This design was run with a modified .lib file in place of the original IHP SG13G2 PDK's. Gate delays, capacitances and power were changed (see the excerpt below), so these are not the results of the original IHP SG13G2. The PDK's .lef, .gds and wire RC files are unchanged.

--- src/rtl/pl_pkg.sv ---
// Shared definitions for the pipeline execute stage: ALU opcodes, branch funct3
// codes, the ID/EX register layout and the branch-condition decode.
package pl_pkg;

    typedef enum logic [3:0] {
        ALU_ADD  = 4'b0000,
        ALU_SUB  = 4'b0001,
        ALU_AND  = 4'b0010,
        ALU_OR   = 4'b0011,
        ALU_XOR  = 4'b0100,
        ALU_SLL  = 4'b0101,
        ALU_SRL  = 4'b0110,
        ALU_SRA  = 4'b0111,
        ALU_SLT  = 4'b1000,
        ALU_SLTU = 4'b1001
    } alu_op_e;

    localparam logic [2:0] F3_BEQ  = 3'b000;
    localparam logic [2:0] F3_BNE  = 3'b001;
    localparam logic [2:0] F3_BLT  = 3'b100;
    localparam logic [2:0] F3_BGE  = 3'b101;
    localparam logic [2:0] F3_BLTU = 3'b110;
    localparam logic [2:0] F3_BGEU = 3'b111;

    typedef struct packed {
        alu_op_e     alu_ctrl;
        logic [2:0]  funct3;
        logic        branch;
        logic        jump;
        logic        jalr;
        logic [31:0] src_a;
        logic [31:0] src_b;
        logic [31:0] pc;
        logic [31:0] imm;
        logic [4:0]  rd;
        logic        reg_write;
    } idex_t;

    // Flags come from the a-b subtraction; funct3 010/011 are not branches.
    function automatic logic branch_taken(input logic [2:0] funct3, input logic zero,
                                          input logic neg, input logic ovf, input logic ltu);
        logic taken;
        taken = 1'b0;
        case (funct3)
            F3_BEQ:  taken = zero;
            F3_BNE:  taken = !zero;
            F3_BLT:  taken = neg ^ ovf;
            F3_BGE:  taken = !(neg ^ ovf);
            F3_BLTU: taken = ltu;
            F3_BGEU: taken = !ltu;
            default: taken = 1'b0;
        endcase
        return taken;
    endfunction

endpackage

--- src/rtl/pl_alu.sv ---
// Combinational 32-bit ALU. zero/neg/ovf always describe a-b so the branch
// unit can use them whatever operation is selected.
module pl_alu
    import pl_pkg::*;
(
    input  logic [31:0] a,
    input  logic [31:0] b,
    input  alu_op_e     alu_ctrl,
    output logic [31:0] result,
    output logic        zero,
    output logic        neg,
    output logic        ovf
);

    logic [31:0] diff;

    assign diff = a - b;
    assign zero = (diff == 32'd0);
    assign neg  = diff[31];
    assign ovf  = (a[31] ^ b[31]) & (a[31] ^ diff[31]);

    always_comb begin
        result = 32'd0;
        case (alu_ctrl)
            ALU_ADD:  result = a + b;
            ALU_SUB:  result = diff;
            ALU_AND:  result = a & b;
            ALU_OR:   result = a | b;
            ALU_XOR:  result = a ^ b;
            ALU_SLL:  result = a << b[4:0];
            ALU_SRL:  result = a >> b[4:0];
            ALU_SRA:  result = $signed(a) >>> b[4:0];
            ALU_SLT:  result = {31'd0, neg ^ ovf};
            ALU_SLTU: result = {31'd0, a < b};
            default:  result = 32'd0;
        endcase
    end

endmodule

--- src/rtl/pl_execute_stage.sv ---
// Execute stage: ID/EX register, ALU and branch/jump resolution, EX/MEM register.
// Every ex_* data output is meaningful only while ex_valid=1; there is no backpressure.
module pl_execute_stage
    import pl_pkg::*;
(
    input  logic        clk,
    input  logic        rst,
    input  logic        id_valid,
    input  logic        stall,
    input  logic        flush,
    input  logic [3:0]  alu_ctrl,
    input  logic [2:0]  funct3,
    input  logic        branch,
    input  logic        jump,
    input  logic        jalr,
    input  logic [31:0] src_a,
    input  logic [31:0] src_b,
    input  logic [31:0] pc,
    input  logic [31:0] imm,
    input  logic [4:0]  rd,
    input  logic        reg_write,
    output logic        ex_valid,
    output logic [31:0] ex_result,
    output logic [4:0]  ex_rd,
    output logic        ex_reg_write,
    output logic        ex_redirect,
    output logic [31:0] ex_target
);

    idex_t       id_in;
    idex_t       idex;
    logic        idex_valid;
    logic [31:0] alu_result;
    logic        alu_zero;
    logic        alu_neg;
    logic        alu_ovf;
    logic        alu_ltu;
    logic        br_cond;
    logic        redirect;
    logic [31:0] target;
    logic [31:0] result;

    assign id_in = '{alu_ctrl:  alu_op_e'(alu_ctrl),
                     funct3:    funct3,
                     branch:    branch,
                     jump:      jump,
                     jalr:      jalr,
                     src_a:     src_a,
                     src_b:     src_b,
                     pc:        pc,
                     imm:       imm,
                     rd:        rd,
                     reg_write: reg_write};

    // Flush beats stall: the held instruction is killed even while stalled.
    always_ff @(posedge clk or posedge rst) begin
        if (rst) begin
            idex_valid <= 1'b0;
            idex       <= '0;
        end else if (flush) begin
            idex_valid <= 1'b0;
        end else if (!stall) begin
            idex_valid <= id_valid;
            idex       <= id_in;
        end
    end

    pl_alu u_alu (
        .a        (idex.src_a),
        .b        (idex.src_b),
        .alu_ctrl (idex.alu_ctrl),
        .result   (alu_result),
        .zero     (alu_zero),
        .neg      (alu_neg),
        .ovf      (alu_ovf)
    );

    assign alu_ltu  = idex.src_a < idex.src_b;
    assign br_cond  = branch_taken(idex.funct3, alu_zero, alu_neg, alu_ovf, alu_ltu);
    assign redirect = idex_valid & (idex.jump | (idex.branch & br_cond));
    assign target   = (idex.jump & idex.jalr) ? {alu_result[31:1], 1'b0} : idex.pc + idex.imm;
    assign result   = idex.jump ? idex.pc + 32'd4 : alu_result;

    // A stall sends a bubble downstream; data fields keep their old values.
    always_ff @(posedge clk or posedge rst) begin
        if (rst) begin
            ex_valid     <= 1'b0;
            ex_reg_write <= 1'b0;
            ex_redirect  <= 1'b0;
            ex_result    <= 32'd0;
            ex_target    <= 32'd0;
            ex_rd        <= 5'd0;
        end else if (stall) begin
            ex_valid     <= 1'b0;
            ex_reg_write <= 1'b0;
            ex_redirect  <= 1'b0;
        end else begin
            ex_valid     <= idex_valid;
            ex_reg_write <= idex_valid & idex.reg_write;
            ex_redirect  <= redirect;
            ex_result    <= result;
            ex_target    <= target;
            ex_rd        <= idex.rd;
        end
    end

endmodule

--- config.mk ---
export PLATFORM = ihp-sg13g2
export DESIGN_NAME = pl_execute_stage
export DESIGN_NICKNAME = d
export VERILOG_FILES = /design/src/rtl/pl_pkg.sv /design/src/rtl/pl_alu.sv /design/src/rtl/pl_execute_stage.sv
export SDC_FILE = /design/constraint.sdc
export NUM_CORES = 1
export LEC_CHECK = 0
export BUFFER_PORTS_ARGS = -buffer_cell sg13g2_buf_2
export CORE_UTILIZATION = 50
export CTS_CLUSTER_SIZE = 5
export DETAILED_ROUTE_END_ITERATION = 10
export LIB_FILES = /design/modified/sg13g2_stdcell_typ_1p20V_25C.lib
export PLACE_DENSITY = 0.67
export REMOVE_ABC_BUFFERS = 1
export SYNTH_ARGS = -nofsm -noshare
export SYNTH_HDL_FRONTEND = slang
export SYNTH_HIERARCHICAL = 1
export SYNTH_SLANG_ARGS = --single-unit
--- constraint.sdc ---
create_clock -name clk -period 4.95 [get_ports clk]
set_input_delay 0 -clock clk [delete_from_list [all_inputs] [get_ports clk]]
set_output_delay 0 -clock clk [all_outputs]
set_load 0.05 [all_outputs]
--- ihp-sg13g2_excerpts/config.mk ---
# Excerpt of ihp-sg13g2/config.mk
# The design's config.mk overrides what is set with ?=.
export DONT_USE_CELLS += \
sg13g2_lgcp_1 \
sg13g2_sighold \
sg13g2_slgcp_1 \
sg13g2_dfrbp_2
export CORE_MARGIN ?= 17.5
export PLACE_DENSITY ?= 0.65
export MIN_ROUTING_LAYER    ?= Metal2
export MAX_ROUTING_LAYER    ?= Metal5
--- ihp-sg13g2_excerpts/tech.lef ---
# Excerpt of ihp-sg13g2/lef/sg13g2_tech.lef
LAYER Metal1
  TYPE ROUTING ;
  DIRECTION HORIZONTAL ;
  PITCH 0.42 ;
  WIDTH 0.16 ;
END Metal1
LAYER Metal2
  TYPE ROUTING ;
  DIRECTION VERTICAL ;
  PITCH 0.48 ;
  WIDTH 0.20 ;
END Metal2
LAYER Metal3
  TYPE ROUTING ;
  DIRECTION HORIZONTAL ;
  PITCH 0.42 ;
  WIDTH 0.20 ;
END Metal3
LAYER Metal4
  TYPE ROUTING ;
  DIRECTION VERTICAL ;
  PITCH 0.48 ;
  WIDTH 0.20 ;
END Metal4
LAYER Metal5
  TYPE ROUTING ;
  DIRECTION HORIZONTAL ;
  PITCH 0.42 ;
  WIDTH 0.20 ;
END Metal5
# Excerpt of ihp-sg13g2/lef/sg13g2_stdcell.lef
SITE CoreSite
  CLASS CORE ;
  SIZE 0.48 BY 3.78 ;
END CoreSite
--- ihp-sg13g2_excerpts/setRC.tcl ---
# Excerpt of ihp-sg13g2/setRC.tcl
# Resistance in kohm and capacitance in pF, per um of wire. Final timing uses extracted values instead.
set_layer_rc -layer Metal2 -resistance 2.53519E-03 -capacitance 1.69121E-04
set_layer_rc -layer Metal3 -resistance 1.54329E-03 -capacitance 1.82832E-04
set_layer_rc -layer Metal4 -resistance 6.31424E-04 -capacitance 1.66454E-04
set_layer_rc -layer Metal5 -resistance 6.84051E-04 -capacitance 8.57431E-05
set_wire_rc -signal -resistance 2.07259E-03 -capacitance 1.73072E-04
set_wire_rc -clock -resistance 2.48603E-03 -capacitance 1.44812E-04
--- ihp-sg13g2_excerpts/modified/cells.lib ---
/* modified .lib (not the original values) */
/* An excerpt, not the whole library; the values are the modified ones that the flow read. It holds,
   for a selection of cell families, the type with the most instances after synthesis of the first
   run. Some cells of the worst setup path after layout of the first run are included. Delay tables
   are given for some arcs of that path, cut to the rows and columns near its slews and loads. Where
   several tables fit an arc's edges, the slowest sets its delay; tables that set no delay on this
   path are left out. Further tables are examples, with their first few index points only. Other
   cells, attributes and tables are omitted. */
/* /design/modified/sg13g2_stdcell_typ_1p20V_25C.lib (modified) */
library (sg13g2_stdcell_typ_1p20V_25C) {
  delay_model : table_lookup;
  capacitive_load_unit (1,pf);
  leakage_power_unit : "1pW";
  time_unit : "1ns";
  voltage_unit : "1V";
  nom_voltage : 1.2;
  power_lut_template (POWER_7x7ds1) {
    variable_1 : input_transition_time;
    variable_2 : total_output_net_capacitance;
  }
  lu_table_template (TIMING_DELAY_7x7ds1) {
    variable_1 : input_net_transition;
    variable_2 : total_output_net_capacitance;
  }
  power_lut_template (passive_POWER_7x1ds1) {
    variable_1 : input_transition_time;
  }
  cell (sg13g2_a21oi_1) {
    area : 9.072;
    cell_leakage_power : 297.64;
    pin (Y) {
      direction : "output";
      function : "!((A1*A2)+B1)";
      max_capacitance : 0.3;
    }
    pin (A1) {
      direction : "input";
      capacitance : 0.00355643;
    }
    pin (A2) {
      direction : "input";
      capacitance : 0.0035984;
    }
    pin (B1) {
      direction : "input";
      capacitance : 0.00339638;
    }
  }
  cell (sg13g2_a221oi_1) {
    area : 14.5152;
    pin (Y) {
      direction : "output";
      function : "!((A1*A2)+(B1*B2)+C1)";
      max_capacitance : 0.3;
      timing () {
        related_pin : "B2";
        timing_sense : negative_unate;
        timing_type : combinational;
        when : "(A1 * !A2 * B1 * !C1)";
        cell_fall (TIMING_DELAY_7x7ds1) {
          index_1 ("0.0966, 0.174");
          index_2 ("0.001, 0.0234, 0.039");
          values ( \
            "0.0656056, 0.149338, 0.202554", \
            "0.0823485, 0.176075, 0.231287" \
          );
        }
      }
    }
    pin (A1) {
      direction : "input";
      capacitance : 0.00350053;
    }
    pin (A2) {
      direction : "input";
      capacitance : 0.00354291;
    }
    pin (B1) {
      direction : "input";
      capacitance : 0.00345095;
    }
    pin (B2) {
      direction : "input";
      capacitance : 0.0035643;
    }
    pin (C1) {
      direction : "input";
      capacitance : 0.00336996;
    }
  }
  cell (sg13g2_and2_1) {
    area : 9.072;
    cell_leakage_power : 316.503;
    pin (X) {
      direction : "output";
      function : "(A*B)";
      max_capacitance : 0.3;
    }
    pin (A) {
      direction : "input";
      capacitance : 0.00292394;
    }
    pin (B) {
      direction : "input";
      capacitance : 0.00291654;
    }
  }
  cell (sg13g2_and4_1) {
    area : 14.5152;
    pin (X) {
      direction : "output";
      function : "(A*B*C*D)";
      max_capacitance : 0.3;
      timing () {
        related_pin : "B";
        timing_sense : positive_unate;
        timing_type : combinational;
        cell_rise (TIMING_DELAY_7x7ds1) {
          index_1 ("0.0186, 0.0966, 0.174");
          index_2 ("0.0234, 0.039");
          values ( \
            "0.139126, 0.168804", \
            "0.15876, 0.188749", \
            "0.175243, 0.205354" \
          );
        }
      }
    }
    pin (A) {
      direction : "input";
      capacitance : 0.00272524;
    }
    pin (B) {
      direction : "input";
      capacitance : 0.00287016;
    }
    pin (C) {
      direction : "input";
      capacitance : 0.00286487;
    }
    pin (D) {
      direction : "input";
      capacitance : 0.00287402;
    }
  }
  cell (sg13g2_buf_1) {
    area : 7.2576;
    cell_leakage_power : 206.293;
    pin (X) {
      direction : "output";
      function : "A";
      max_capacitance : 0.3;
      timing () {
        related_pin : "A";
        timing_sense : positive_unate;
        timing_type : combinational;
        cell_rise (TIMING_DELAY_7x7ds1) {
          index_1 ("0.0186, 0.0966");
          index_2 ("0.001, 0.0234, 0.039");
          values ( \
            "0.0357846, 0.0830268, 0.114402", \
            "0.0597415, 0.107444, 0.13887" \
          );
        }
      }
    }
    pin (A) {
      direction : "input";
      capacitance : 0.00212759;
    }
  }
  cell (sg13g2_dfrbpq_1) {
    area : 48.9888;
    cell_leakage_power : 1005.72;
    pin (Q) {
      direction : "output";
      function : "IQ";
      max_capacitance : 0.3;
      timing () {
        related_pin : "CLK";
        timing_sense : non_unate;
        timing_type : rising_edge;
        cell_rise (TIMING_DELAY_7x7ds1) {
          index_1 ("0.0186, 0.0966, 0.174");
          index_2 ("0.001, 0.0234, 0.039, 0.0648");
          values ( \
            "0.15006, 0.212694, 0.254277, 0.323272", \
            "0.186128, 0.249314, 0.291009, 0.35966", \
            "0.21077, 0.27384, 0.315524, 0.384165" \
          );
        }
      }
    }
    pin (CLK) {
      direction : "input";
      capacitance : 0.00304665;
      internal_power () {
        rise_power (passive_POWER_7x1ds1) {
          index_1 ("0.0186, 0.0966, 0.174");
          values ( \
            "0.0185586, 0.0179096, 0.017954" \
          );
        }
      }
    }
    pin (D) {
      direction : "input";
      capacitance : 0.00156158;
    }
    pin (RESET_B) {
      direction : "input";
      capacitance : 0.00559533;
    }
    ff (IQ,IQN) {
      clear : "RESET_B'";
      clocked_on : "CLK";
      next_state : "D";
    }
  }
  cell (sg13g2_inv_1) {
    area : 5.4432;
    cell_leakage_power : 99.5451;
    pin (Y) {
      direction : "output";
      function : "!(A)";
      max_capacitance : 0.3;
      timing () {
        related_pin : "A";
        timing_sense : negative_unate;
        timing_type : combinational;
        cell_rise (TIMING_DELAY_7x7ds1) {
          index_1 ("0.0186, 0.0966, 0.174");
          index_2 ("0.001, 0.0234, 0.039");
          values ( \
            "0.0211816, 0.0874438, 0.131981", \
            "0.0410284, 0.1312, 0.177512", \
            "0.0509431, 0.165861, 0.217574" \
          );
        }
      }
    }
    pin (A) {
      direction : "input";
      capacitance : 0.00249468;
    }
  }
  cell (sg13g2_mux2_1) {
    area : 18.144;
    cell_leakage_power : 335.021;
    pin (X) {
      direction : "output";
      function : "(!S*A0)+(S*A1)";
      max_capacitance : 0.3;
      timing () {
        related_pin : "A0";
        timing_sense : positive_unate;
        timing_type : combinational;
        cell_rise (TIMING_DELAY_7x7ds1) {
          index_1 ("0.0186, 0.0966");
          index_2 ("0.001, 0.0234");
          values ( \
            "0.0676534, 0.128128", \
            "0.0980647, 0.158824" \
          );
        }
      }
      internal_power () {
        related_pin : "S";
        rise_power (POWER_7x7ds1) {
          index_1 ("0.0186, 0.0966");
          index_2 ("0.001, 0.0234, 0.039");
          values ( \
            "0.0104383, 0.010876, 0.0109076", \
            "0.0103332, 0.0107487, 0.0108159" \
          );
        }
      }
    }
    pin (A0) {
      direction : "input";
      capacitance : 0.00314202;
    }
    pin (A1) {
      direction : "input";
      capacitance : 0.00325961;
    }
    pin (S) {
      direction : "input";
      capacitance : 0.00570685;
    }
  }
  cell (sg13g2_nand2_1) {
    area : 7.2576;
    cell_leakage_power : 155.179;
    pin (Y) {
      direction : "output";
      function : "!(A*B)";
      max_capacitance : 0.3;
    }
    pin (A) {
      direction : "input";
      capacitance : 0.00297251;
    }
    pin (B) {
      direction : "input";
      capacitance : 0.00306746;
    }
  }
  cell (sg13g2_nand4_1) {
    area : 10.8864;
    pin (Y) {
      direction : "output";
      function : "!(A*B*C*D)";
      max_capacitance : 0.3;
      timing () {
        related_pin : "B";
        timing_sense : negative_unate;
        timing_type : combinational;
        cell_fall (TIMING_DELAY_7x7ds1) {
          index_1 ("0.0966, 0.174");
          index_2 ("0.0234, 0.039");
          values ( \
            "0.208106, 0.299078", \
            "0.23058, 0.32222" \
          );
        }
      }
    }
    pin (A) {
      direction : "input";
      capacitance : 0.00295716;
    }
    pin (B) {
      direction : "input";
      capacitance : 0.00310065;
    }
    pin (C) {
      direction : "input";
      capacitance : 0.00311994;
    }
    pin (D) {
      direction : "input";
      capacitance : 0.00308932;
    }
  }
  cell (sg13g2_nor2_1) {
    area : 7.2576;
    cell_leakage_power : 241.307;
    pin (Y) {
      direction : "output";
      function : "!(A+B)";
      max_capacitance : 0.3;
    }
    pin (A) {
      direction : "input";
      capacitance : 0.00252376;
    }
    pin (B) {
      direction : "input";
      capacitance : 0.00242282;
    }
  }
  cell (sg13g2_nor2b_2) {
    area : 12.7008;
    pin (Y) {
      direction : "output";
      function : "!(A+!B_N)";
      max_capacitance : 0.6;
      timing () {
        related_pin : "A";
        timing_sense : negative_unate;
        timing_type : combinational;
        cell_rise (TIMING_DELAY_7x7ds1) {
          index_1 ("0.0186, 0.0966");
          index_2 ("0.001, 0.0468, 0.078");
          values ( \
            "0.0261136, 0.14188, 0.218528", \
            "0.0436095, 0.171907, 0.248673" \
          );
        }
      }
    }
    pin (A) {
      direction : "input";
      capacitance : 0.00470747;
    }
    pin (B_N) {
      direction : "input";
      capacitance : 0.00222479;
    }
  }
  cell (sg13g2_o21ai_1) {
    area : 9.072;
    cell_leakage_power : 249.481;
    pin (Y) {
      direction : "output";
      function : "!((A1+A2)*B1)";
      max_capacitance : 0.3;
      timing () {
        related_pin : "A2";
        timing_sense : negative_unate;
        timing_type : combinational;
        cell_rise (TIMING_DELAY_7x7ds1) {
          index_1 ("0.0186, 0.0966");
          index_2 ("0.001, 0.0234");
          values ( \
            "0.0380145, 0.140637", \
            "0.0571333, 0.163795" \
          );
        }
      }
      internal_power () {
        related_pin : "B1";
        rise_power (POWER_7x7ds1) {
          index_1 ("0.0186, 0.0966");
          index_2 ("0.001, 0.0234");
          values ( \
            "0.00264099, 0.00344187", \
            "0.00240182, 0.0030738" \
          );
        }
      }
    }
    pin (A1) {
      direction : "input";
      capacitance : 0.00333783;
    }
    pin (A2) {
      direction : "input";
      capacitance : 0.00330719;
    }
    pin (B1) {
      direction : "input";
      capacitance : 0.00317753;
    }
  }
  cell (sg13g2_or2_1) {
    area : 9.072;
    cell_leakage_power : 248.173;
    pin (X) {
      direction : "output";
      function : "(A+B)";
      max_capacitance : 0.3;
      timing () {
        related_pin : "A";
        timing_sense : positive_unate;
        timing_type : combinational;
        cell_rise (TIMING_DELAY_7x7ds1) {
          index_1 ("0.0186, 0.0966, 0.174");
          index_2 ("0.001, 0.0234");
          values ( \
            "0.043966, 0.095426", \
            "0.0729537, 0.124822", \
            "0.0916477, 0.144194" \
          );
        }
      }
    }
    pin (A) {
      direction : "input";
      capacitance : 0.00298719;
    }
    pin (B) {
      direction : "input";
      capacitance : 0.00277952;
    }
  }
  cell (sg13g2_xnor2_1) {
    area : 14.5152;
    cell_leakage_power : 274.621;
    pin (Y) {
      direction : "output";
      function : "!(A^B)";
      max_capacitance : 0.3;
    }
    pin (A) {
      direction : "input";
      capacitance : 0.00640884;
    }
    pin (B) {
      direction : "input";
      capacitance : 0.00580067;
    }
  }
  cell (sg13g2_xor2_1) {
    area : 14.5152;
    pin (X) {
      direction : "output";
      function : "(A^B)";
      max_capacitance : 0.3;
      timing () {
        related_pin : "B";
        timing_sense : positive_unate;
        timing_type : combinational;
        when : "!A";
        cell_rise (TIMING_DELAY_7x7ds1) {
          index_1 ("0.0186, 0.0966, 0.174");
          index_2 ("0.001, 0.0234");
          values ( \
            "0.0748588, 0.203347", \
            "0.106176, 0.236836", \
            "0.127468, 0.258204" \
          );
        }
      }
    }
    pin (A) {
      direction : "input";
      capacitance : 0.00654961;
    }
    pin (B) {
      direction : "input";
      capacitance : 0.0058546;
    }
  }
}
(results with the modified .lib)
* The excerpt's cells in the synthesized netlist of the first run
Instances and area:
- o21ai_1 | count 349, area 3166.1 µm²
- nor2_1 | count 308, area 2235.3 µm²
- nand2_1 | count 255, area 1850.7 µm²
- mux2_1 | count 236, area 4282.0 µm²
- buf_1 | count 229, area 1662.0 µm²
- dfrbpq_1 | count 217, area 10630.6 µm²
- a21oi_1 | count 196, area 1778.1 µm²
- xnor2_1 | count 113, area 1640.2 µm²
- inv_1 | count 103, area 560.6 µm²
- a221oi_1 | count 68, area 987.0 µm²
- and2_1 | count 55, area 499.0 µm²
- xor2_1 | count 43, area 624.2 µm²
- or2_1 | count 25, area 226.8 µm²
- nand4_1 | count 20, area 217.7 µm²
- and4_1 | count 6, area 87.1 µm²
- nor2b_2 | count 1, area 12.7 µm²
- other types (23) | count 481, area 5404.8 µm²
- all cells | count 2705, area 35864.9 µm²

* Cell delays on the worst setup path of the routed design of the first run
Extracted parasitics: loads include the wires, and delays are computed at the effective capacitance, not at the whole load.
Launch: path kind register to register, clock arrival at the launching flip-flop 0.2284 ns
Arcs:
- dfrbpq_1 | arc CLK to Q, edge in and out rise to rise, input wire delay 0.0000 ns, slew at the input 0.0163 ns, load capacitance 0.0369 pF, arc delay 0.2473 ns, arrival at the output 0.4758 ns
- nand2b_1 | arc A_N to Y, edge in and out rise to rise, input wire delay 0.0004 ns, slew at the input 0.1485 ns, load capacitance 0.0384 pF, arc delay 0.1535 ns, arrival at the output 0.6297 ns
- a21oi_2 | arc A2 to Y, edge in and out rise to fall, input wire delay 0.0003 ns, slew at the input 0.1231 ns, load capacitance 0.0082 pF, arc delay 0.0758 ns, arrival at the output 0.7058 ns
- o21ai_1 | arc A2 to Y, edge in and out fall to rise, input wire delay 0.0001 ns, slew at the input 0.0487 ns, load capacitance 0.0171 pF, arc delay 0.1203 ns, arrival at the output 0.8261 ns
- nand4_1 | arc B to Y, edge in and out rise to fall, input wire delay 0.0003 ns, slew at the input 0.1286 ns, load capacitance 0.0262 pF, arc delay 0.2334 ns, arrival at the output 1.0598 ns
- nand3_1 | arc A to Y, edge in and out fall to rise, input wire delay 0.0007 ns, slew at the input 0.2300 ns, load capacitance 0.0288 pF, arc delay 0.1509 ns, arrival at the output 1.2114 ns
- and4_1 | arc B to X, edge in and out rise to rise, input wire delay 0.0008 ns, slew at the input 0.1195 ns, load capacitance 0.0269 pF, arc delay 0.1700 ns, arrival at the output 1.3822 ns
- a21oi_2 | arc A2 to Y, edge in and out rise to fall, input wire delay 0.0007 ns, slew at the input 0.0840 ns, load capacitance 0.0240 pF, arc delay 0.0956 ns, arrival at the output 1.4785 ns
- o21ai_1 | arc A2 to Y, edge in and out fall to rise, input wire delay 0.0007 ns, slew at the input 0.0733 ns, load capacitance 0.0119 pF, arc delay 0.1028 ns, arrival at the output 1.5820 ns
- a221oi_1 | arc B1 to Y, edge in and out rise to fall, input wire delay 0.0002 ns, slew at the input 0.0983 ns, load capacitance 0.0169 pF, arc delay 0.1254 ns, arrival at the output 1.7075 ns
- nor2_2 | arc B to Y, edge in and out fall to rise, input wire delay 0.0002 ns, slew at the input 0.1206 ns, load capacitance 0.0224 pF, arc delay 0.1172 ns, arrival at the output 1.8249 ns
- a221oi_1 | arc B2 to Y, edge in and out rise to fall, input wire delay 0.0004 ns, slew at the input 0.1037 ns, load capacitance 0.0057 pF, arc delay 0.0849 ns, arrival at the output 1.9102 ns
- nor2b_2 | arc A to Y, edge in and out fall to rise, input wire delay 0.0000 ns, slew at the input 0.0726 ns, load capacitance 0.0316 pF, arc delay 0.1212 ns, arrival at the output 2.0314 ns
- xor2_1 | arc B to X, edge in and out rise to rise, input wire delay 0.0002 ns, slew at the input 0.1266 ns, load capacitance 0.0142 pF, arc delay 0.1914 ns, arrival at the output 2.2229 ns
- xnor2_1 | arc A to Y, edge in and out rise to rise, input wire delay 0.0001 ns, slew at the input 0.1651 ns, load capacitance 0.0033 pF, arc delay 0.1300 ns, arrival at the output 2.3530 ns
- nor2_1 | arc B to Y, edge in and out rise to fall, input wire delay 0.0000 ns, slew at the input 0.0715 ns, load capacitance 0.0085 pF, arc delay 0.0503 ns, arrival at the output 2.4033 ns
- nor4_1 | arc A to Y, edge in and out fall to rise, input wire delay 0.0001 ns, slew at the input 0.0400 ns, load capacitance 0.0126 pF, arc delay 0.2214 ns, arrival at the output 2.6248 ns
- a21o_1 | arc A2 to X, edge in and out rise to rise, input wire delay 0.0000 ns, slew at the input 0.2304 ns, load capacitance 0.0044 pF, arc delay 0.1364 ns, arrival at the output 2.7613 ns
- a21o_1 | arc A2 to X, edge in and out rise to rise, input wire delay 0.0000 ns, slew at the input 0.0306 ns, load capacitance 0.0043 pF, arc delay 0.0821 ns, arrival at the output 2.8434 ns
- a21o_1 | arc A2 to X, edge in and out rise to rise, input wire delay 0.0000 ns, slew at the input 0.0283 ns, load capacitance 0.0043 pF, arc delay 0.0814 ns, arrival at the output 2.9249 ns
- a21oi_1 | arc B1 to Y, edge in and out rise to fall, input wire delay 0.0000 ns, slew at the input 0.0275 ns, load capacitance 0.0040 pF, arc delay 0.0263 ns, arrival at the output 2.9512 ns
- o21ai_1 | arc A1 to Y, edge in and out fall to rise, input wire delay 0.0000 ns, slew at the input 0.0421 ns, load capacitance 0.0043 pF, arc delay 0.0643 ns, arrival at the output 3.0156 ns
End of the path: arrival 3.0156 ns, data required time 5.0452 ns, setup slack 2.0295 ns

(results with the modified .lib)
==> results.md, run 1 <==
- From bottom edge to top edge, the die measures 303 um.
- Leaving out fill and tap cells, the most frequent cell in the layout is sg13g2_o21ai_1.
- Tracing the worst setup path back leads to its startpoint at idex[102]$_DFFE_PP0P_.
- The sequential fraction of the synthesis area is 0.296.
- TritonCTS built the clock tree.
- The via count of the first global-routing pass came to 20400.
- The worst hold path belongs to the class in -> async.
- For this block, the initial DRC count from the detailed router was 1647.
- The ratio of cells with drive above 1 in the final layout is 0.0983.
- The actual slew at the worst max-slew pin is 537 ps.
- In this run the cell area measured after placement is 37400 sq um.
- The cell count after placement is 2908.
- The antenna cell count is 0.
- The data arrival time of the critical path is ~3000 ps.
- The worst register-to-register path has a depth of 21.
- The count of pins on the block boundary is 221.
- Once layout is complete, the utilization of the core stands at 0.596.
- The aggregate negative setup slack is 0 ps.
- The period utilization is 0.590.
- Power spread over the standard cell area amounts to around 280 nW/um^2.
- The smallest setup slack after layout is ~2000 ps.
- The kind of end point of the critical path is a register.
- The post-layout instance count excluding filler cells is 3112.
- The final count of negative-setup-slack endpoints is 0.
- The area growth from synthesis to final layout is 17.5%.
- In the routed design, unresolved DRC markers number 0.
- The congestion estimate from routability-driven global placement came to approximately 0.59.
- The clock arrives with 24.2 ps of skew.
- The largest fanout on the critical path is 8.
- The residual overflow from global routing is 0.
- The source-to-sink clock delay at the later pin of the worst-skew pair is 240 ps.
- The number of warnings reported in the yosys synthesis log is 4.
- Summing over every cut layer, the via total after detailed routing is 21200.
- The initial antenna violation count was 0.
- The kind of start point of the critical path is a register.
- The critical path is of the reg -> reg type.
- The die covers 91700 sq um.
- The finished cells cover about 42000 sq um.
- The setup check on the worst reg-to-reg path leaves a slack of 2030 ps.
- In this run the horizontal extent of the chip is slightly above 300 um.
- The H-tree was split into 3 levels.
- Max-cap violations in this run came to 0.
- The total clock sinks is 217.
- Each instance of the synthesized netlist takes up on average 13.3 sq um.
- Walking the worst path, the cells encountered are nand2b_1 > a21oi_2 > o21ai_1 > nand4_1 > nand3_1 > and4_1 > a21oi_2 > o21ai_1 > a221oi_1 > nor2_2 > a221oi_1 > nor2b_2 > xor2_1 > xnor2_1 > nor2_1 > nor4_1 > a21o_1 > a21o_1 > a21o_1 > a21oi_1 > o21ai_1.
- The final-report max-slew violation count is 0.
- The number of buffers added on ports is 220.
- Detailed placement ended at an HPWL of 76900 um.
- At the placement stage, the worst setup path has a slack of 2120 ps.
- The total power of the final layout is ~12 mW.
- Wires add up to 96400 um.
- The average wire length per cell after detail routing is 31.0 um.
- The worst max-slew margin expressed relative to the limit is 0.786.
- In this run, CTS created clock tree buffers numbering 53.
- After synthesis, the netlist uses 39 different library cells.
- The inserted tap cell count is 0.
- Entering global routing, the biggest net connects 9 pins.
- The net count of the finished layout is approximately 3300.
- The run finished with clean final reports.
- The number of synthesized register bits is 217.
- The timing-limited maximum frequency is 342 MHz.
- The post-layout minimum cycle time is 2920 ps.
- The worst-case clock buffer depth is 3.
- In this run the critical register-to-register path is launched from idex[102]$_DFFE_PP0P_.
- The tightest hold path in the finished design has a slack of around 130 ps.
- The library cell used as clock root buffer is sg13g2_buf_8.
- In this design, the stage delay of the slowest critical-path cell is approximately 250 ps.
- After floorplanning, the core was sized to cover 70700 sq um.
- The analysis attributes to cell leakage a power of about 4300 nW.
- The remaining antenna violation count after routing is 0.
- The number of max-fanout violations in the final report is 0.
- For this design, the slowest cell found on the critical path is sg13g2_dfrbpq_1.
- The worst reg2reg path endpoint is ex_redirect$_DFF_PP0_.
- The maximum vdd drop is between 4 and 5 mV.
- The mapped netlist covers about 36000 sq um.
- The first-pass GRT wire length is 144000 um.
- Counting every instance in the synthesized netlist gives about 2700.
- The post-CTS clock slew at the launch and capture registers of the worst setup and hold paths is 20 ps.
- The count of standard-cell rows is 70.
- The critical path ends at ex_redirect$_DFF_PP0_.
- STA puts the critical path data required time at 5050 ps.
- The via density per instance is 6.80.
- The total routing usage reported by global routing is 0.132.
- The number of optimization iterations in the first detailed-route pass is 5.
- Setup repair after global routing left no endpoint under its margin.
- The library cells used most frequently in the layout, excluding fill and tap cells, are 349 x sg13g2_o21ai_1, 308 x sg13g2_nor2_1, 275 x sg13g2_buf_1.
- The fill cell total of the finished layout is about 3900.
- The effective utilization at floorplan is 0.507.
- The final count of hold timing violations is 0.
-- where the power goes --
group	switching, mW	internal (mW)
Clock	0.682	2.51
Combinational	1.96	1.62
Sequential	0.241	4.73
-- worst max-delay path: cells and delay by family (launching register included) --
kind / cells / cell delay (ps)
AO/OA/AOI/OAI: 11 / 1000
XOR/XNOR: 2 / 320
flip-flops: 1 / 250
AND/OR/NAND/NOR: 8 / 1210
-- registers in the layout, indices dropped and copies added, names as in the netlist --
| register | cells |
|---|---|
| idex | 144 |
| ex_result | 32 |
| ex_target | 32 |
| ex_rd | 5 |
| ex_redirect | 1 |
| ex_reg_write | 1 |
| ex_valid | 1 |
| idex_valid | 1 |
-- area by class of cell --
class	count	area (sq um)	area share
multi-input combinational	2092	22200	0.526
inverter	104	568	0.0135
timing repair buffer	641	6380	0.151
sequential	217	10600	0.252
clock buffer	57	2390	0.0567
clock inverter	1	10.9	0.000258
-- synth_stat cells (all sizes together) --
cell    number  area share
a221oi      68       0.028
xor2        43       0.017
mux2       236        0.12
nand4       20      0.0061
a21o        46       0.016
nand3b       7      0.0025
buf        292       0.070
nor3        62       0.016
nand3       50       0.013
or3         12      0.0042
and4         6      0.0024
or2         25      0.0063
a22oi       56       0.017
mux4         6      0.0064
inv        104       0.016
nor2       316       0.065
nor2b       69       0.018
xnor2      113       0.046
or4          7      0.0028
nand2b      59       0.015
dfrbpq     217        0.30
and3        11      0.0039
and2        56       0.014
a21oi      200       0.051
o21ai      349       0.088
nand2      255       0.052
nor4        20      0.0085
-- cells by family (layout without fill, tap and decap cells) --
| kind of cell | count (synthesis) | after routing | synth area share |
|---|---|---|---|
| and+or+nand+nor | 975 | 975 | 0.229 |
| AOI/OAI and AO/OA | 719 | 719 | 0.200 |
| buffers and inverters | 396 | 803 | 0.0855 |
| muxes | 242 | 242 | 0.126 |
| DFF | 217 | 217 | 0.296 |
| xor gates and xnor gates | 156 | 156 | 0.0631 |
-- timing repair --
action,4_1_cts,5_1_grt
setup buffers,0,0
hold endpoints to repair,145,0
hold buffers,146,0
gates resized for setup,0,0
-- worst min path at each step --
stage / from / end / slack, ps / cells past startpoint
floorplan: flush / idex_valid$_DFFE_PP0P_ / 50 / 1
global placement: flush / idex_valid$_DFFE_PP0P_ / 100 / 2
detailed placement: flush / idex_valid$_DFFE_PP0P_ / 100 / 2
CTS: rst / idex[18]$_DFFE_PP0P_ / 100 / 2
global route: rst / idex[54]$_DFFE_PP0P_ / 110 / 2
finish: rst / idex[54]$_DFFE_PP0P_ / 130 / 2
-- metal layers --
metal | global-route usage | wire length (um) | vias up
Metal5 | 0.00170 | 531 | -
Metal4 | 0.0127 | 8080 | 29
Metal3 | 0.214 | 43300 | 1051
Metal2 | 0.311 | 44400 | 9848
Metal1 | - | - | 10200
Note: power is estimated with default switching activity, not from simulation.
==> run 2, diff against run 1 <==
- PLACE_DENSITY: 0.67 -> 0.7
- clock period: 4.95 -> 2.5 ns (I/O delays scaled with it)
(results with the modified .lib)
==> run 2 against run 1 <==
  * Largest power group unchanged
  * Design area is 1.6% higher
  * Via count is 2.2% higher
  * First-iteration DRC count is 15% higher
  * Maximum frequency up 18%
  * Wire length grew 0.77%
  * Register-to-register slack got worse by 2000 ps
  * Cell count increased by 2.5%
  * Die area unchanged
  * Clock-buffer cell count unchanged
==> results.md, run 2 (synthesis results as in run 1) <==
- The worst reg2reg path endpoint is ex_target[10]$_DFFE_PP0N_.
- The flow ran to the end, and the final reports show no timing, DRC or antenna violations.
- The analysis attributes to cell leakage a power of 4260 nW.
- Entering global routing, the biggest net connects 9 pins.
- The hold path startpoint is src_a[2].
- In this run the cell area measured after placement is 37800 sq um.
- Across every metal layer, demand over resource in global routing totals 0.133.
- The area growth from synthesis to final layout is 19.3%.
- The congestion estimate from routability-driven global placement came to 0.590.
- The critical path class is reg -> reg.
- The required time at the endpoint of the critical path is 2610 ps.
- The worst slack on hold paths is 160 ps.
- CTS placed an instance of sg13g2_buf_8 at the clock tree root.
- The top cell types in the final layout, fill and taps aside, are 349 x sg13g2_o21ai_1, 336 x sg13g2_buf_1, 308 x sg13g2_nor2_1.
- The post-layout minimum cycle time is between 2000 and 2500 ps.
- At the pin with the least slew margin, the transition time is roughly 570 ps.
- At the placement stage, the worst setup path has a slack of around 39 ps.
- The kind of start point of the critical path is a register.
- The via count of the first global-routing pass is 20800.
- The largest individual stage delay along the critical path comes from the cell sg13g2_dfrbpq_1.
- Max-cap violations in this run came to 0.
- The design internal power is about 18 mW.
- The path with the worst hold slack has its endpoint at idex[104]$_DFFE_PP0P_.
- The data arrival time of the critical path is 2590 ps.
- The initial antenna violation count is 0.
- The TritonCTS clock tree is done.
- The final count of negative-setup-slack endpoints is 0.
- The die extent in x is 303 um.
- Headroom to the max-slew limit came out at 0.774.
- The average wire length per cell after detail routing is 30.5 um.
- The total clock sinks is 217.
- For this floorplan the total number of well-tap instances is 0.
- The number of max-fanout violations in the final report is 0.
- The path class of the lowest-slack min-delay path is in -> reg.
- The instance count along the most critical hold path is 4.
- Counting cells, the worst reg-to-reg path comes to 33.
- The residual overflow from global routing is 0.
- The worst flop-to-flop path startpoint is idex[102]$_DFFE_PP0P_.
- In the final layout, the share of cells above drive strength 1 is 0.103.
- After detailed routing, the number of vias per cell comes to between 6 and 7.
- The Metal4 wirelength from detailed routing is approximately 9000 um.
- The period utilization is 0.991.
- Of the total power, combinational logic draws 0.316.
- The source-to-sink clock delay at the later pin of the worst-skew pair is 220 ps.
- The antenna cell count is 0.
- In this design, the stage delay of the slowest critical-path cell is roughly 160 ps.
- The final non-filler cell area is 42800 sq um.
- The clock buffer count from CTS is 53.
- The analysis attributes to net switching a power of 5.74 mW.
- The count of standard-cell rows is 70.
- The register with the most flip-flops in the final layout is idex.
- The flip-flop count of the largest register, all copies and words added is ~140.
- The share of total power dissipated in the clock network is 0.266.
- Along the worst path, the maximum fanout reaches 5.
- Summing over every cut layer, the via total after detailed routing is 21600.
- The area enclosed by the die boundary is 91700 sq um.
- Dividing total power by cell area gives a power density of around 550 nW/um^2.
- The timing-limited maximum frequency is just over 400 MHz.
- The kind of end point of the critical path is a register.
- The most common cell type on the critical path is sg13g2_buf_1.
- At the end of the flow, the number of nets in the layout was approximately 3300.
- The maximum vdd drop is 11.1 mV.
- No sink is reached through more buffers than the 3 on the longest clock path.
- The first-pass GRT wire length is approximately 150000 um.
- The final-report max-slew violation count is 0.
- The initial utilization of the core area, before any placement, comes to 0.507.
- The smallest setup slack after layout is ~23 ps.
- During placement, the flow inserted port buffers numbering 220.
- The share of total power dissipated in sequential elements is 0.418.
- The most common library cell in the layout ignoring fill and taps is sg13g2_o21ai_1.
- Setup repair after global routing could not meet its margin everywhere.
- The fill cell total of the finished layout is roughly 3700.
- The count of pins on the block boundary is 221.
- The first TritonRoute pass finished after 5 iterations.
- Once detail routing completed, the nets flagged for antenna violations numbered 0.
- After detailed routing, the total wire length is around 97000 um.
- The HPWL after detailed placement is 76700 um.
- For this block, wires on Metal2 add up to roughly 45000 um.
- The final worst clock skew is 8.48 ps.
- In the detailed route, the total length drawn on Metal3 is 43400 um.
- The final count of hold timing violations is 0.
- The H-tree level count is 3.
- After clock tree synthesis, the clock-pin slew on the worst setup and hold paths is around 20 ps.
- Of the total power, the share spent switching nets is 0.244.
- The number of violations reported at the end of detailed-routing iteration 0 is 1889.
- The largest registers in the layout are idex x144, ex_result x32, ex_target x32.
- The setup check on the worst reg-to-reg path leaves a slack of 20 ps.
- In this run the standard cell core region covers 70700 sq um.
- The number of remaining DRC errors is 0.
- The die is 303 um tall.
-- run 2: cell types whose count changed in the layout (fill, tap and decap cells not counted), sizes merged --
cell and change:
buf +76, dlygate4sd3 +1
-- run 2: how the worst max path moves through the flow --
stage	startpoint	end	slack, ps	depth (start not counted)
6_report	idex[102]$_DFFE_PP0P_	ex_target[10]$_DFFE_PP0N_	20	33
5_1_grt	idex[102]$_DFFE_PP0P_	ex_target[10]$_DFFE_PP0N_	-140	33
4_1_cts	idex[82]$_DFFE_PP0P_	ex_redirect$_DFF_PP0_	4	21
3_5_place_dp	idex[70]$_DFFE_PP0P_	ex_redirect$_DFF_PP0_	40	22
3_3_place_gp	idex[70]$_DFFE_PP0P_	ex_redirect$_DFF_PP0_	80	22
2_1_floorplan	stall	idex[0]$_DFFE_PP0P_	-2440	2
-- run 2: critical path, delay by kind of cell, from the launching register on --
kind / cells / cell delay [ps]
mux: 1 / 90
buf+inv: 21 / 1080
xor+xnor: 1 / 100
compound gates: 5 / 480
flops: 1 / 160
simple gates: 5 / 450
-- run 2: timing repair --
| action | in CTS | in global routing |
|---|---|---|
| endpoints found under the setup margin | 1 | 5 |
| gates resized for setup | 0 | 7 |
| hold endpoints to repair | 146 | 0 |
| hold buffers | 147 | 0 |
| setup buffers | 1 | 25 |
| pin swaps | 0 | 8 |
-- run 2: layout make-up --
cell class                 instances  area (sq um)  share of cell area
clock buffer                      57          2390              0.0558
clock inverter                     1          10.9            0.000254
inverter                         104           568              0.0133
multi-input combinational       2092         22200               0.519
sequential                       217         10600               0.249
timing repair buffer             718          6990               0.163
-- run 2: metal layers --
layer,track usage,part of all wire,up-vias
Metal1,-,-,10400
Metal2,0.317,0.46,10000
Metal3,0.213,0.45,1168
Metal4,0.0131,0.092,36
Metal5,0.000111,0.0019,-
-- run 2: power groups by stage --
stage	Combinational, mW	Clock (mW)	Sequential, mW
2_1_floorplan	4.09	0	10.7
3_3_place_gp	6.76	0	9.80
3_5_place_dp	6.87	0	9.82
4_1_cts	7.13	6.28	9.80
5_1_grt	7.89	6.43	9.88
6_report	7.41	6.26	9.81
-- run 2: metrics by stage --
stage,total power [mW],std cells,setup TNS [ps],util
global route,24.2,3189,-195,0.605
detailed placement,16.7,2958,0,0.534
global placement,16.6,2958,0,0.534
CTS,23.2,3164,0,0.602
floorplan,14.8,2413,-761420,-
finish,23.5,3189,0,0.605
